### src/rtl/serial_pkg.sv
// Shared types and register-map constants for the serial transmit port.
// Optional parity support is enabled by defining SERIAL_PARITY_EN.
package serial_pkg;

   typedef enum logic [2:0] {
      IDLE,
      START,
      DATA,
      PARITY,
      STOP
   } tx_state_t;

   localparam logic [3:0] SERIAL_REGION_ID = 4'hF;

   localparam logic [3:0] REG_DATA   = 4'h0;
   localparam logic [3:0] REG_STATUS = 4'h4;
   localparam logic [3:0] REG_DIV    = 4'h8;

   // STATUS bit positions; the FIFO count occupies an 8-bit field from ST_COUNT_LSB.
   localparam int ST_FULL      = 0;
   localparam int ST_EMPTY     = 1;
   localparam int ST_BUSY      = 2;
   localparam int ST_OVERFLOW  = 3;
   localparam int ST_PARITY    = 4;
   localparam int ST_COUNT_LSB = 8;

endpackage

### src/rtl/sync_fifo.sv
// Synchronous FIFO with a registered occupancy count; a push is accepted when
// full as long as a pop happens in the same cycle.
module sync_fifo #(
   parameter int WIDTH = 8,
   parameter int DEPTH = 16
) (
   input  logic                       clk_i,
   input  logic                       rst_i,
   input  logic                       push_i,
   input  logic                       pop_i,
   input  logic [WIDTH-1:0]           wdata_i,
   output logic [WIDTH-1:0]           rdata_o,
   output logic                       full_o,
   output logic                       empty_o,
   output logic [$clog2(DEPTH):0]     count_o
);

   localparam int AW = $clog2(DEPTH);

   logic [WIDTH-1:0] mem [DEPTH];
   logic [AW-1:0]    wrPtr_q, rdPtr_q;
   logic [AW:0]      count_q;
   logic             pushOk, popOk;

   assign full_o  = (count_q == (AW+1)'(DEPTH));
   assign empty_o = (count_q == '0);
   assign count_o = count_q;
   assign rdata_o = mem[rdPtr_q];

   assign popOk  = pop_i && !empty_o;
   assign pushOk = push_i && (!full_o || popOk);

   always_ff @(posedge clk_i) begin
      if (pushOk) begin
         mem[wrPtr_q] <= wdata_i;
      end
   end

   // Pointers wrap naturally because DEPTH is a power of two.
   always_ff @(posedge clk_i) begin
      if (rst_i) begin
         wrPtr_q <= '0;
         rdPtr_q <= '0;
         count_q <= '0;
      end else begin
         if (pushOk) wrPtr_q <= wrPtr_q + 1'b1;
         if (popOk)  rdPtr_q <= rdPtr_q + 1'b1;
         unique case ({pushOk, popOk})
            2'b10:   count_q <= count_q + 1'b1;
            2'b01:   count_q <= count_q - 1'b1;
            default: count_q <= count_q;
         endcase
      end
   end

endmodule

### src/rtl/serial_tx_port.sv
// Memory-mapped UART transmitter: bus writes fill a TX FIFO drained by an 8N1
// serialiser. Defining SERIAL_PARITY_EN adds a selectable even/odd parity bit.
module serial_tx_port
   import serial_pkg::*;
#(
   parameter int          FIFO_DEPTH  = 16,
   parameter logic [15:0] DIV_DEFAULT = 16'd434
) (
   input  logic        clk_i,
   input  logic        rst_i,
   input  logic        sel_i,
   input  logic        we_i,
   input  logic [3:0]  addr_i,
   input  logic [31:0] din_i,
   output logic [31:0] dout_o,
   output logic        tx_o,
   output logic        irq_empty_o
);

   localparam int CW = $clog2(FIFO_DEPTH) + 1;

   tx_state_t   state_q;
   logic        tx_q;
   logic [15:0] baud_q, divEff_q;
   logic [2:0]  bitIdx_q;
   logic [7:0]  shift_q;
   logic [15:0] div_q, div_d;
   logic        overflow_q, overflow_d;
   logic        parityOdd_q, parityOdd_d;
   logic        parity_q;

   logic [3:0]    regOff;
   logic          busWr, fifoPush, fifoPop, lastTick;
   logic          fifoFull, fifoEmpty;
   logic [7:0]    fifoRdata;
   logic [CW-1:0] fifoCount;
   logic [15:0]   divEff;
   logic [31:0]   statusWord;
   logic          unusedBits;

   assign regOff     = {addr_i[3:2], 2'b00};
   assign busWr      = sel_i && we_i;
   assign fifoPush   = busWr && (regOff == REG_DATA);
   assign lastTick   = (baud_q == '0);
   assign fifoPop    = !fifoEmpty && ((state_q == IDLE) || ((state_q == STOP) && lastTick));
   assign divEff     = (div_q == '0) ? 16'd1 : div_q;
   assign unusedBits = ^{din_i[31:16], addr_i[1:0]};

   sync_fifo #(.WIDTH(8), .DEPTH(FIFO_DEPTH)) u_fifo (
      .clk_i   (clk_i),
      .rst_i   (rst_i),
      .push_i  (fifoPush),
      .pop_i   (fifoPop),
      .wdata_i (din_i[7:0]),
      .rdata_o (fifoRdata),
      .full_o  (fifoFull),
      .empty_o (fifoEmpty),
      .count_o (fifoCount)
   );

   // A drop only counts as overflow when no pop frees a slot in the same cycle.
   always_comb begin
      div_d       = div_q;
      overflow_d  = overflow_q;
      parityOdd_d = parityOdd_q;
      if (fifoPush && fifoFull && !fifoPop) overflow_d = 1'b1;
      if (busWr && (regOff == REG_STATUS)) begin
         if (din_i[ST_OVERFLOW]) overflow_d = 1'b0;
`ifdef SERIAL_PARITY_EN
         parityOdd_d = din_i[ST_PARITY];
`endif
      end
      if (busWr && (regOff == REG_DIV)) div_d = din_i[15:0];
   end

   always_ff @(posedge clk_i) begin
      if (rst_i) begin
         div_q       <= DIV_DEFAULT;
         overflow_q  <= 1'b0;
         parityOdd_q <= 1'b0;
      end else begin
         div_q       <= div_d;
         overflow_q  <= overflow_d;
         parityOdd_q <= parityOdd_d;
      end
   end

   // Serialiser: a pop (IDLE or last STOP tick) latches byte and divisor for the whole frame.
   always_ff @(posedge clk_i) begin
      if (rst_i) begin
         state_q  <= IDLE;
         tx_q     <= 1'b1;
         baud_q   <= '0;
         divEff_q <= 16'd1;
         bitIdx_q <= '0;
         shift_q  <= '0;
         parity_q <= 1'b0;
      end else if (fifoPop) begin
         state_q  <= START;
         tx_q     <= 1'b0;
         shift_q  <= fifoRdata;
         divEff_q <= divEff;
         baud_q   <= divEff - 16'd1;
         parity_q <= (^fifoRdata) ^ parityOdd_q;
      end else begin
         unique case (state_q)
            IDLE: tx_q <= 1'b1;
            START: begin
               if (lastTick) begin
                  state_q  <= DATA;
                  bitIdx_q <= '0;
                  baud_q   <= divEff_q - 16'd1;
                  tx_q     <= shift_q[0];
               end else begin
                  baud_q <= baud_q - 16'd1;
               end
            end
            DATA: begin
               if (lastTick) begin
                  baud_q <= divEff_q - 16'd1;
                  if (bitIdx_q == 3'd7) begin
`ifdef SERIAL_PARITY_EN
                     state_q <= PARITY;
                     tx_q    <= parity_q;
`else
                     state_q <= STOP;
                     tx_q    <= 1'b1;
`endif
                  end else begin
                     bitIdx_q <= bitIdx_q + 3'd1;
                     shift_q  <= {1'b0, shift_q[7:1]};
                     tx_q     <= shift_q[1];
                  end
               end else begin
                  baud_q <= baud_q - 16'd1;
               end
            end
`ifdef SERIAL_PARITY_EN
            PARITY: begin
               if (lastTick) begin
                  state_q <= STOP;
                  baud_q  <= divEff_q - 16'd1;
                  tx_q    <= 1'b1;
               end else begin
                  baud_q <= baud_q - 16'd1;
               end
            end
`endif
            STOP: begin
               if (lastTick) begin
                  state_q <= IDLE;
                  tx_q    <= 1'b1;
               end else begin
                  baud_q <= baud_q - 16'd1;
               end
            end
            default: begin
               state_q <= IDLE;
               tx_q    <= 1'b1;
            end
         endcase
      end
   end

   always_comb begin
      statusWord                       = '0;
      statusWord[ST_FULL]              = fifoFull;
      statusWord[ST_EMPTY]             = fifoEmpty;
      statusWord[ST_BUSY]              = (state_q != IDLE);
      statusWord[ST_OVERFLOW]          = overflow_q;
      statusWord[ST_COUNT_LSB +: 8]    = 8'(fifoCount);
`ifdef SERIAL_PARITY_EN
      statusWord[ST_PARITY]            = parityOdd_q;
`endif
      dout_o = '0;
      if (sel_i) begin
         unique case (regOff)
            REG_STATUS: dout_o = statusWord;
            REG_DIV:    dout_o = {16'h0000, div_q};
            default:    dout_o = '0;
         endcase
      end
   end

   assign tx_o        = tx_q;
   assign irq_empty_o = fifoEmpty && (state_q == IDLE);

endmodule

### config.mk
export PLATFORM = ihp-sg13g2
export DESIGN_NAME = serial_tx_port
export DESIGN_NICKNAME = d
export VERILOG_FILES = /design/src/rtl/serial_pkg.sv /design/src/rtl/sync_fifo.sv /design/src/rtl/serial_tx_port.sv
export SDC_FILE = /design/constraint.sdc
export NUM_CORES = 1
export LEC_CHECK = 0
export ABC_AREA = 1
export BUFFER_PORTS_ARGS = -buffer_cell sg13g2_buf_4
export CORE_MARGIN = 35
export CORE_UTILIZATION = 37
export CTS_BUF_LIST = sg13g2_buf_8
export DETAILED_ROUTE_END_ITERATION = 8
export PLACE_DENSITY = 0.58
export SYNTH_ARGS = -nofsm -noshare
export SYNTH_HDL_FRONTEND = slang
export SYNTH_HIERARCHICAL = 1
export SYNTH_SLANG_ARGS = --single-unit
### constraint.sdc
create_clock -name clk_i -period 2.3 [get_ports clk_i]
set_input_delay 0.115 -clock clk_i [delete_from_list [all_inputs] [get_ports clk_i]]
set_output_delay 0.115 -clock clk_i [all_outputs]
set_load 0.02 [all_outputs]
==> impl_results.md <==
* Initial standard-cell utilization of the core at 38.08%
* Final worst hold slack at 0.03154 ns
* Quantity of I/O buffers inserted on ports at 39
* Antenna viol nets, final at 0
* Required time at the endpoint of the critical path at 2.46 ns
* Flop and latch count out of synthesis at 209
* Total overflow reported by the global router at 0
* Post-Synthesis Cell Area at 20150 um^2
* Sequential fraction of the synthesis area at 50.82%
* Iteration-0 DRC Markers at 423
* Top-level port count at 74
* Clock buffers created by TritonCTS at 32
* Sort of element at the end of the critical path: register
* Average footprint of a synthesized cell at 14.64 um^2
* Fin crit share at 101.4%
* Worst path arrival time at 2.50 ns
* Clock tree from TritonCTS: done
* Mean number of vias per cell at 5.463
* Wirelength, routed at 41.96 mm
* Tap cells at 0
* Finished Core Util at 45.56%
* Layout fillers at 3240
* Simple-Gate Fraction of Synth Area at 21.60%
* Worst setup SP type: register
* Slew @ Worst Pin at 0.3939 ns
* Fmax at 428.6 MHz
* Internal power at 7.585 mW
* Overall die height at 303.3 um
* Clock input transition at the sequential cells of the worst setup and hold paths at 0.04 ns
* Proportion of synthesized area in mux cells at 0%
* Average wire per standard cell at 23.96 um
* Top library cells by usage in the layout, fill and taps aside: o21ai_1 (256), nand2_1 (218), tiehi (209)
* Worst-case clock buffer depth at 3
* Final critical-path required period at 2.333 ns
* Status: complete, but fails checks
* Pin count of the biggest net entering global routing at 9
* Antenna cells at 0
* Xor/xnor cell area share of the yosys netlist at 1.801%
* All-layer global routing usage at 5.765%
* Initial DRT Pass Iterations at 4
* Relative contribution of combinational cells to total power at 28.3%
* Worst setup slack before clock tree synthesis at 0.01429 ns
* Max Clock Skew at 0.01149 ns
* Setup Viol. Count Final at 3
* Number of antenna violations at the first check in global routing at 0
* Commonest register cell after synthesis: dfrbpq_1
* Number of pins exceeding their max-slew limit in the final report at 0
* Vias after detailed routing at 9565
* Category of the most critical setup path: reg2reg
* Unrepaired setup endpoints after global routing: yes
* Pwr Total at 10.56 mW
* Pins over their fanout limit at 0
* Number of rows created at floorplan at 60
* Area of the core at 52910 um^2
* Violations in the final reports: setup timing
* Hold crit path type: in2reg
* Max cap viols at 0
* DPL Wire Length at 33.16 mm
* Share of layout cells above drive strength 1 at 11.82%
* Via count of the first global-routing pass at 9583
* Setup TNS at -0.04172 ns
* Normalized max-slew margin at 84.29%
* Number of warning messages in the yosys log at 4
* Commonest non-fill, non-tap cell in the layout: o21ai_1
* Total number of H-tree levels at 2
* Power density over the cells at 438.2 nW/um^2
* Final net count at 1790
* Clock network latency to the later pin of the worst-skew pair at 0.28 ns
* # DRC at 0
* Switching power total at 2.975 mW
* Static Leakage at 1898 nW
* Root Buffer: buf_8
* Worst VDD drop at 13.14 mV
* Final hold vios at 0
* Switching share of power at 28.17%
* Relative contribution of sequential cells to total power at 52.7%
* Gp weighted congestion at 0.4673
* Clock Sinks at 209
* Clock network fraction of design power at 18.9%
* Global-route wire length before repair at 63.53 mm
* Post-synthesis cell count at 1376
* Area growth from synthesis to layout at 19.65%
* Worst-path maximum fanout at 7
* Combinational family with the most area after synthesis: simple AND/OR/NAND/NOR gates
* Floorplan die width at 303.3 um
* DIE AREA at 92020 um^2
* Fraction of the mapped netlist area in compound gates at 17.13%
* Count of unique library cells instantiated by Yosys at 32
* Worst Setup Slack, final at -0.03312 ns
-- logic make-up (layout without fill, tap and decap cells) --
group	count (synthesis)	in the layout
AO/OA/AOI/OAI	378	378
XOR/XNOR	25	25
buffers and inverters	236	389
flip-flops	209	209
other	3	225
AND/OR/NAND/NOR	525	525
-- path summary, 6_finish.rpt --
check                     from           endpoint  slack [ns]  depth (start not counted)
max                  baud_q[0]  u_fifo/count_o[4]       -0.03                         18
min                   din_i[3]           div_q[3]        0.03                          3
max reg2reg          baud_q[0]  u_fifo/count_o[4]       -0.03                         18
min reg2reg  u_fifo/rdPtr_q[3]           register        0.28                          1
-- cell usage after synthesis (2+ instances only) --
cell type    n  area [um^2]
nor2b_1     20        181.4
inv_2        3        21.77
nor2b_2      2        25.40
buf_8        7        165.1
buf_1       62        450.0
nand2_1    225         1633
dfrbpq_1   209        10240
xnor2_1     22        319.3
nor4_1       2        21.77
buf_2        5        45.36
a21oi_1    116         1052
nand3_1     91        825.6
tiehi        2        14.52
a22oi_1      3        32.55
a21oi_2      2        29.03
nand2_2     26        283.0
nor2_1      78        566.1
nand2b_1    26        235.9
and2_1       7        63.50
xor2_1       3        43.55
and3_1       2        25.40
nand4_1      5        54.43
inv_1      140        762.0
nor3_2       6        97.98
nor2_2       9        97.98
nor3_1      24        217.7
buf_4       19        275.8
o21ai_1    256         2322
-- critical path: stages (launching register included) --
cell      delay [ns]
dfrbpq_2        0.19
nor2_2          0.06
nand4_1         0.15
nor3_2          0.16
nand3_1         0.16
nor3_2          0.11
nand3_1         0.13
nor3_2          0.12
nand3_1         0.16
a21oi_2         0.14
buf_2           0.14
nand3_1         0.10
buf_4           0.10
xnor2_1         0.13
nor3_1          0.15
nor2b_2         0.06
nand2_1         0.04
nand2_1         0.05
nor2b_2         0.08
-- layer usage --
layer	vias up	routed length (um)	GRT usage (%)
Metal5	-	0	0
Metal4	0	957	0.01812
Metal3	133	17580	8.948
Metal2	4251	23430	14.65
Metal1	5181	-	-
-- registers in the layout (all words and copies together) (netlist names), named ones only --
signal and flops:
state_q 3, u_fifo/mem 128, bitIdx_q 3, baud_q 16
u_fifo/count_o 5, u_fifo/wrPtr_q 4, overflow_q 1, shift_q 8
div_q 16, u_fifo/rdPtr_q 4, tx_o 1, divEff_q 16
-- per-stage QoR --
stage               cell area [um^2]  std cells
finish                         24100       1751
detailed placement             22850       1699
global route                   24100       1751
CTS                            23680       1736
global placement               22850       1699
floorplan                      21840       1598
-- power by group through the flow --
stage / Combinational [mW] / Sequential (mW) / Clock [mW]
global placement: 2.91 / 5.62 / 0
floorplan: 2.32 / 5.58 / 0
global route: 3.35 / 5.60 / 2.17
CTS: 2.95 / 5.57 / 2.04
detailed placement: 2.93 / 5.62 / 0
finish: 2.99 / 5.57 / 2.00
-- repair_timing --
item / 4_1_cts / 5_1_grt
setup buffers: 0 / 13
hold buffers: 2 / 2
resized for setup: 0 / 46
setup endpoints to repair: 0 / 162
hold endpoints to repair: 3 / 2
-- layout make-up --
cell class / count / area, um^2 / share of cell area, %
Inverter: 143 / 792.9 / 3.289
Clock inverter: 2 / 18.14 / 0.07527
Clock buffer: 33 / 778.4 / 3.229
Sequential cell: 209 / 10240 / 42.48
Tie cell: 225 / 1633 / 6.775
Multi-Input combinational cell: 928 / 8257 / 34.26
Timing Repair Buffer: 211 / 2384 / 9.891
No activity file was read; power rests on OpenSTA's default activity.
